==> config.mk <==
export PLATFORM = ihp-sg13g2
export DESIGN_NAME = fd_circle_fetch
export DESIGN_NICKNAME = d
export VERILOG_FILES = /design/src/rtl/fd_circle_fetch.sv
export SDC_FILE = /design/constraint.sdc
export NUM_CORES = 1
export LEC_CHECK = 0
export BUFFER_PORTS_ARGS = -buffer_cell sg13g2_buf_2
export CORE_UTILIZATION = 57
export DETAILED_ROUTE_END_ITERATION = 8
export PLACE_DENSITY = 0.83
export SLEW_MARGIN = 20
export SYNTH_ARGS = -nofsm -noshare
export SYNTH_HDL_FRONTEND = slang
export SYNTH_SLANG_ARGS = --single-unit
export TNS_END_PERCENT = 5
==> constraint.sdc <==
create_clock -name clk -period 2.65 [get_ports clk]
set_clock_uncertainty 0.2 [all_clocks]
set_input_delay 0.1325 -clock clk [delete_from_list [all_inputs] [get_ports clk]]
set_output_delay 0.1325 -clock clk [all_outputs]
set_load 0.02 [all_outputs]
==> src/rtl/fd_circle_fetch.sv <==
// FAST-9 frame scanner: fetches each scan pixel's center and radius-3 ring from SRAM and presents them as one bundle.
// Optional FD_HIGH_SPEED_TEST_EN: cardinal-pixel early reject via a CHECK state before the full ring fetch.
module fd_circle_fetch #(
    parameter int COLUMNS = 180,
    parameter int ROWS    = 120
`ifdef FD_HIGH_SPEED_TEST_EN
    ,
    parameter int THRESH  = 20
`endif
) (
    input  logic         clk,
    input  logic         reset,
    input  logic         start,
    output logic         busy,
    output logic         done,
    output logic         sram_rd,
    output logic [14:0]  sram_addr,
    input  logic [7:0]   sram_rdata,
    output logic         out_valid,
    input  logic         out_ready,
    output logic [14:0]  out_addr,
    output logic [7:0]   out_center,
    output logic [127:0] out_circle
);
    localparam int C = COLUMNS;
    localparam logic [14:0] FIRST_ADDR = 15'(3 * C + 3);
    localparam logic [14:0] LAST_ADDR  = 15'((ROWS - 4) * C + C - 4);
    localparam logic [14:0] COL_FIRST  = 15'(3);
    localparam logic [14:0] COL_LAST   = 15'(C - 4);

    typedef enum logic [2:0] {S_IDLE, S_FETCH, S_DRAIN, S_PRESENT, S_CHECK, S_DONE} state_t;

    state_t       r_state, w_next;
    logic [4:0]   r_idx;
    logic [14:0]  r_ref, r_col;
    logic         r_cap_vld;
    logic [4:0]   r_cap_slot;
    logic [7:0]   r_pix [17];
    logic [4:0]   w_slot;
    logic [3:0]   w_k;
    logic [14:0]  w_off;
    logic         w_last, w_new_pixel;

    function automatic logic [14:0] ring_off(input logic [3:0] k);
        case (k)
            4'd0:    return 15'(-3 * C);
            4'd1:    return 15'(-3 * C + 1);
            4'd2:    return 15'(-2 * C + 2);
            4'd3:    return 15'(-C + 3);
            4'd4:    return 15'(3);
            4'd5:    return 15'(C + 3);
            4'd6:    return 15'(2 * C + 2);
            4'd7:    return 15'(3 * C + 1);
            4'd8:    return 15'(3 * C);
            4'd9:    return 15'(3 * C - 1);
            4'd10:   return 15'(2 * C - 2);
            4'd11:   return 15'(C - 3);
            4'd12:   return 15'(-3);
            4'd13:   return 15'(-C - 3);
            4'd14:   return 15'(-2 * C - 2);
            default: return 15'(-3 * C - 1);
        endcase
    endfunction

    // Slot 0 is the center, slot k+1 is ring pixel k.
    function automatic logic [4:0] fetch_slot(input logic [4:0] idx);
`ifdef FD_HIGH_SPEED_TEST_EN
        case (idx)
            5'd0:    return 5'd0;
            5'd1:    return 5'd1;
            5'd2:    return 5'd5;
            5'd3:    return 5'd9;
            5'd4:    return 5'd13;
            5'd5:    return 5'd2;
            5'd6:    return 5'd3;
            5'd7:    return 5'd4;
            5'd8:    return 5'd6;
            5'd9:    return 5'd7;
            5'd10:   return 5'd8;
            5'd11:   return 5'd10;
            5'd12:   return 5'd11;
            5'd13:   return 5'd12;
            5'd14:   return 5'd14;
            5'd15:   return 5'd15;
            default: return 5'd16;
        endcase
`else
        return idx;
`endif
    endfunction

    assign w_slot = fetch_slot(r_idx);
    assign w_k    = 4'(w_slot - 5'd1);
    assign w_off  = (w_slot == 5'd0) ? 15'd0 : ring_off(w_k);
    assign w_last = (r_ref == LAST_ADDR);

`ifdef FD_HIGH_SPEED_TEST_EN
    logic       w_keep;
    logic [2:0] w_bright, w_dark;
    logic [7:0] w_card [4];

    // Ring pixel 12 is still on the read bus during CHECK, so it bypasses the slot array.
    always_comb begin
        w_card[0] = r_pix[1];
        w_card[1] = r_pix[5];
        w_card[2] = r_pix[9];
        w_card[3] = sram_rdata;
        w_bright  = '0;
        w_dark    = '0;
        for (int i = 0; i < 4; i++) begin
            if ({1'b0, w_card[i]} > ({1'b0, r_pix[0]} + 9'(THRESH))) w_bright = w_bright + 3'd1;
            if (({1'b0, w_card[i]} + 9'(THRESH)) < {1'b0, r_pix[0]}) w_dark = w_dark + 3'd1;
        end
        w_keep = (w_bright >= 3'd2) || (w_dark >= 3'd2);
    end

    assign w_new_pixel = (((r_state == S_PRESENT) && out_ready) ||
                          ((r_state == S_CHECK) && !w_keep)) && !w_last;
`else
    assign w_new_pixel = (r_state == S_PRESENT) && out_ready && !w_last;
`endif

    always_ff @(posedge clk) begin
        if (reset) r_state <= S_IDLE;
        else       r_state <= w_next;
    end

    always_comb begin
        w_next = r_state;
        case (r_state)
            S_IDLE:    if (start) w_next = S_FETCH;
`ifdef FD_HIGH_SPEED_TEST_EN
            S_FETCH:   if (r_idx == 5'd4) w_next = S_CHECK;
                       else if (r_idx == 5'd16) w_next = S_DRAIN;
            S_CHECK:   if (!w_keep && w_last) w_next = S_DONE;
                       else w_next = S_FETCH;
`else
            S_FETCH:   if (r_idx == 5'd16) w_next = S_DRAIN;
`endif
            S_DRAIN:   w_next = S_PRESENT;
            S_PRESENT: if (out_ready) w_next = w_last ? S_DONE : S_FETCH;
            S_DONE:    w_next = S_IDLE;
            default:   w_next = S_IDLE;
        endcase
    end

    always_comb begin
        busy       = (r_state != S_IDLE);
        done       = (r_state == S_DONE);
        sram_rd    = (r_state == S_FETCH);
        sram_addr  = (r_state == S_FETCH) ? (r_ref + w_off) : 15'd0;
        out_valid  = (r_state == S_PRESENT);
        out_addr   = '0;
        out_center = '0;
        out_circle = '0;
        if (r_state == S_PRESENT) begin
            out_addr   = r_ref;
            out_center = r_pix[0];
            for (int k = 0; k < 16; k++) out_circle[8*k +: 8] = r_pix[k+1];
        end
    end

    always_ff @(posedge clk) begin
        if (reset) begin
            r_idx     <= '0;
            r_cap_vld <= 1'b0;
        end else begin
            r_cap_vld <= (r_state == S_FETCH);
            if (r_state == S_FETCH)                        r_idx <= r_idx + 5'd1;
            else if (w_new_pixel || (r_state == S_IDLE))   r_idx <= '0;
        end
    end

    // Read data lands one cycle after its strobe, so the slot travels alongside.
    always_ff @(posedge clk) begin
        r_cap_slot <= w_slot;
        if (r_cap_vld) r_pix[r_cap_slot] <= sram_rdata;
        if ((r_state == S_IDLE) && start) begin
            r_ref <= FIRST_ADDR;
            r_col <= COL_FIRST;
        end else if (w_new_pixel) begin
            if (r_col == COL_LAST) begin
                r_ref <= r_ref + 15'd7;
                r_col <= COL_FIRST;
            end else begin
                r_ref <= r_ref + 15'd1;
                r_col <= r_col + 15'd1;
            end
        end
    end
endmodule
==> run_results.csv, run 1 <==
group,metric,value,unit
detailed_routing,vias,7633,
timing,setup_viol,5,
global_route,grt_pass1_wl,54000,um
critical_path,critical_path_class,"reg -> out",
run_status,violations,"fanout limit, setup timing",
floorplan,rows,45,
global_route,grt_max_degree,17,
detailed_routing,final_antenna_net_count,0,
critical_path,crit_path_top_delay_cell,"a221oi_1",
critical_path,end_kind,"output port",
run_status,run_status,"finished, violations left",
critical_path,cp-start-kind,"register",
timing,slew_headroom,75.6,%
synthesis,netlist_instances,942,
synthesis,synth.area.top_cells,"dfrbpq_1, mux2_1, and2_1",
cells_and_area,drive_above_1_share,19.5,%
cells_and_area,final_cell_mix,"buf_2, tiehi, dfrbpq_1",
cells_and_area,final_util,75.1,%
floorplan,fp.dieW,209,um
timing,rsz0062_at_grt,"true",
detailed_routing,wl,36100,um
cells_and_area,area_delta_synth_final,28.5,%
timing,hold_viol,0,
timing,finalWorstSetupSlack,-0.0548,ns
placed_design,hpwl,26200,um
synthesis,synth_top_area_cell,"dfrbpq_1",
critical_path,critPathBufInv,2,
timing,slew_viol_final,0,
cells_and_area,final_common_cell,"buf_2",
critical_path,crit_chain,"buf_8, nor2b_2, o21ai_1, o21ai_1, a221oi_1, nor3_2, a21oi_2, nor3_1, nor4_2, a21o_2, mux2_1, mux2_1, buf_8",
synthesis,ys_types,36,
detailed_routing,wl_per_cell,25.6,um
detailed_routing,dr.pass1.iters,4,
timing,worst_hold_slack,0.0267,ns
flow_run,cap_violations,0,
timing,drv_fanout,1,
detailed_routing,drtIter0Drc,416,
critical_path,arrival,2.37,ns
clock_network,cts_sinks,180,
critical_path,crit_fanout,6,
critical_path,critPathRequiredTime,2.32,ns
global_route,grt_pass1_vias,7790,
pwr,p_per_area,335,mW/mm^2
critical_path,critPathTopFamily,"compound AO/OA/AOI/OAI gates",
cells_and_area,fin_nets,1408,
min_path,hp-class,"in -> reg",
floorplan,coreArea,0.0295,sq mm
cells_and_area,diodes,0,
synthesis,synth_flop_cell,"dfrbpq_1",
placed_design,port_buffers,181,
floorplan,initial_core_util,58.5,%
synthesis,yosys.area.top_type_share,51.2,%
placed_design,gp_congestion,0.552,
clock_network,clk_pin_slew,0.03,ns
pwr,leakage,635,nW
detailed_routing,vias_per_cell,5.43,
clock_network,clk_latency,0.37,ns
clock_network,cts_tree,"built",
synthesis,yosysSeqAreaShare,51.2,%
detailed_routing,route.detailed.drc,0,
synthesis,synth.avg_cell_area,18.3,sq um
placed_design,place_ws,0.241,ns
floorplan,dieHeight,209,um
synthesis,synth_seq_cells,180,
floorplan,top_level_ports,182,
timing,min_period,2.70,ns
pwr,vdd_ir_drop_max,4.54,mV
timing,tightest_slew,0.612,ns
global_route,track_usage,10.6,%
clock_network,cts_buffer_depth,3,
timing,fin_crit_sh,102,%
clock_network,root_buffer,"buf_8",
synthesis,yosys_warnings,1,
synthesis,synth_area,0.0172,sq mm
floorplan,taps,0,
floorplan,die_area,0.0436,sq mm
timing,tns,-0.135,ns
global_route,antenna_found_initial,0,
global_route,grt_overflow,0,
clock_network,cts_buffers,49,
clock_network,cts.htree.levels,5,
critical_path,slowest_delay,0.26,ns
timing,fmax,0.370,GHz
[worst reg2reg max path: stages (launching register included)]
cell,delay [ns]
dfrbpq_1,0.20
nor4_1,0.24
nand3_1,0.20
o21ai_1,0.14
a21oi_1,0.10
nor3_1,0.18
and2_1,0.18
and2_1,0.17
nand4_1,0.35
nor3_1,0.19
xnor2_1,0.13
nor2_1,0.04
[synthesized netlist by cell type, types with 8 or more instances]
cell type  number
nand3_1        21
a22oi_1         8
xnor2_1        38
dfrbpq_1      180
mux2_1        144
and2_1        165
nor2b_1        13
nor3_1         16
inv_1          21
o21ai_1        28
xor2_1         12
nand2b_1       13
a21oi_1        21
buf_4           8
nand2_1        37
nor2_1         86
buf_2          10
buf_1          65
[final timing paths]
path	startpoint	endpoint	slack, ns	depth (start not counted)
max	r_idx[3]	sram_addr[14]	-0.05	13
min	out_ready	r_state[2]	0.03	6
max reg2reg	r_col[10]	r_ref[14]	0.22	11
min reg2reg	r_idx[0]	r_cap_slot[0]	0.06	0
[sequential cells by signal, summed over array words and instances, names as in the netlist]
register    flops
r_ref          15
r_idx           5
r_cap_vld       1
r_state         3
r_cap_slot      5
r_col          15
r_pix         136
[final cells by class]
cell class                 instances  area, sq um
inverter                          21          118
tie                              180         1310
timing repair buffer             313         2820
fill                            1188         7330
multi-input combinational        651         7500
clock inverter                    12         65.3
sequential                       180         8830
clock buffer                      49         1500
[cells by family after synthesis]
family / synth area share [%]
buffers and inverters: 5.42
muxes: 15.2
AOI/OAI and AO/OA: 4.05
DFF: 51.2
xor gates and xnor gates: 4.21
and+or+nand+nor: 19.9
other: 0.0421
[per-stage QoR]
step / cell area [sq um] / cells / power (mW)
2_1_floorplan: 18500 / 1121 / 4.50
3_3_place_gp: 19900 / 1286 / 4.67
3_5_place_dp: 19900 / 1286 / 4.70
4_1_cts: 21800 / 1373 / 7.40
5_1_grt: 22100 / 1406 / 7.65
6_report: 22100 / 1406 / 7.42
[where the power goes]
| part | internal [mW] | switching, mW |
|---|---|---|
| clock | 1.80 | 0.864 |
| combinational | 0.333 | 0.415 |
| sequential | 3.91 | 0.0891 |
| total | 6.05 | 1.37 |
[metal layers]
metal | part of all wire [%] | vias up | track usage, % | wire [um]
Metal1 | - | 3982 | - | -
Metal2 | 53 | 3431 | 26.8 | 19100
Metal3 | 43 | 218 | 16.4 | 15400
Metal4 | 4.2 | 2 | 0.352 | 1520
Metal5 | 0.019 | - | 0 | 7
[timing repair]
action / in CTS / in global routing
hold buffers: 11 / 0
setup endpoints to repair: 5 / 7
endpoints found under the hold margin: 75 / 0
gates resized for setup: 26 / 14
setup buffers: 15 / 34
pin swaps: 3 / 24
Power figures use the tool's default switching activity.
==> run 2: changes to the inputs <==
SKIP_CTS_REPAIR_TIMING = 1   (was not set)
==> run 2 against run 1 <==
Compared with the run above: the run still ends with fanout limit, setup timing unresolved; sequential power hardly changed; non-clock buffer count fell by 30; first-iteration DRC count shrank 6.0%; largest cell class unchanged; die area did not move; worst setup slack better by 0.0051 ns; clock power is essentially flat; critical path depth rose by 1; register-to-register slack hardly changed.
==> run_results.csv, run 2 (synthesized netlist as in run 1, its figures left out) <==
group,metric,value,unit
run_status,run_status,"finished, violations left",
run_status,violations,"fanout limit, setup timing",
detailed_routing,vias,7445,
cells_and_area,fin_nets,1378,
global_route,grt_max_degree,17,
pwr,p_per_area,337,mW/mm^2
timing,slew_viol_final,0,
cells_and_area,finalInstanceArea,0.0219,sq mm
placed_design,dpl.cell_count,1286,
timing,rsz0062_at_grt,"true",
critical_path,critical_path_class,"reg -> out",
floorplan,dieHeight,209,um
critical_path,critPathRequiredTime,2.32,ns
global_route,grt_overflow,0,
cells_and_area,reg.largest.list,"r_pix x136, r_col x15, r_ref x15",
pwr,leakage,644,nW
timing,drv_fanout,1,
clock_network,cts.htree.levels,5,
floorplan,taps,0,
critical_path,crit_chain,"buf_8, nor2b_2, o21ai_1, o21ai_1, buf_2, a221oi_1, nor3_2, a21o_2, a22oi_1, or3_1, a21o_2, mux2_1, mux2_1, buf_8",
global_route,grt_pass1_wl,53000,um
critical_path,critPathTopFamily,"compound AO/OA/AOI/OAI gates",
placed_design,gp_congestion,0.552,
cells_and_area,diodes,0,
critical_path,end_kind,"output port",
critical_path,crit_fanout,7,
timing,slew_headroom,76.3,%
timing,finalWorstSetupSlack,-0.0497,ns
floorplan,fp.dieW,209,um
detailed_routing,vias_per_cell,5.41,
floorplan,top_level_ports,182,
detailed_routing,drtIter0Drc,391,
clock_network,clk_pin_slew,0.03,ns
floorplan,rows,45,
global_route,track_usage,10.4,%
detailed_routing,wl,35000,um
detailed_routing,route.detailed.drc,0,
timing,min_period,2.70,ns
cells_and_area,final_cell_mix,"buf_2, tiehi, dfrbpq_1",
global_route,grt_pass1_vias,7639,
clock_network,cts_tree,"built",
detailed_routing,final_antenna_net_count,0,
critical_path,critPathBufInv,3,
critical_path,slowest_delay,0.22,ns
cells_and_area,final_cell_count_no_fill,1376,
flow_run,cap_violations,0,
clock_network,cts_sinks,180,
global_route,antenna_found_initial,0,
timing,hold_viol,0,
clock_network,cts_buffer_depth,3,
detailed_routing,dr.pass1.iters,4,
placed_design,hpwl,26200,um
critical_path,arrival,2.37,ns
floorplan,initial_core_util,58.5,%
clock_network,root_buffer,"buf_8",
pwr,vdd_ir_drop_max,4.54,mV
floorplan,die_area,0.0436,sq mm
cells_and_area,final_common_cell,"buf_2",
cells_and_area,drive_above_1_share,19.6,%
cells_and_area,top_register,"r_pix",
placed_design,port_buffers,181,
detailed_routing,wl_per_cell,25.5,um
floorplan,coreArea,0.0295,sq mm
critical_path,crit_path_top_delay_cell,"dfrbpq_2",
min_path,hp-class,"in -> reg",
critical_path,cp-start-kind,"register",
timing,fmax,0.370,GHz
clock_network,clk_latency,0.37,ns
timing,setup_viol,4,
placed_design,place_area,0.0199,sq mm
clock_network,cts_buffers,49,
cells_and_area,largest_reg_flops,136,
timing,tightest_slew,0.594,ns
timing,fin_crit_sh,102,%
cells_and_area,area_delta_synth_final,27.0,%
run 2: metal layers:
metal | vias to the layer above | global-route usage (%) | wire, um | share of wire, %
Metal1 | 3915 | - | - | -
Metal2 | 3366 | 26.1 | 18800 | 54
Metal3 | 164 | 16.3 | 15200 | 43
Metal4 | 0 | 0.352 | 1060 | 3.0
Metal5 | - | 0 | 0 | 0
run 2: stage by stage:
stage	utilization, %	total power, mW	TNS (ns)	worst slack (ns)	hold WS [ns]
CTS	72.8	7.37	-0.601	-0.173	-0.243
floorplan	-	4.50	0	0.547	-0.00454
global route	74.3	7.61	-0.534	-0.154	0.0183
global placement	67.4	4.67	0	0.296	0.0499
detailed placement	67.4	4.70	0	0.241	0.0610
finish	74.3	7.38	-0.102	-0.0497	0.000338
run 2: area by class of cell:
cell class / count / area [sq um]
clock buffers: 49 / 1500
clock inverters: 12 / 65.3
fillers: 1221 / 7590
inverters: 21 / 118
multi-input cells: 651 / 7500
flip-flops and latches: 180 / 8830
tie cells: 180 / 1310
repair buffers: 283 / 2570
run 2: tightest hold or removal path: stages:
cell     delay (ns)
buf_2          0.07
nand2_1        0.05
nand3_1        0.04
a21oi_1        0.07
nand2_1        0.05
o21ai_1        0.05
nor2b_1        0.07
run 2: final timing paths:
| path | depth (start not counted) | slack, ns | to | from |
|---|---|---|---|---|
| worst max-delay path | 14 | -0.05 | sram_addr[14] | r_idx[3] |
| worst max register to register | 11 | 0.23 | r_ref[14] | r_col[10] |
| worst min register to register | 0 | 0.05 | r_cap_slot[1] | r_idx[1] |
| worst min-delay path | 7 | 0.0003 | r_state[1] | out_ready |
run 2: where the power goes:
group	total (mW)	switching (mW)	internal, mW
logic	0.709	0.399	0.310
clock network	2.67	0.866	1.80
registers	4.00	0.0893	3.91
total	7.38	1.35	6.03
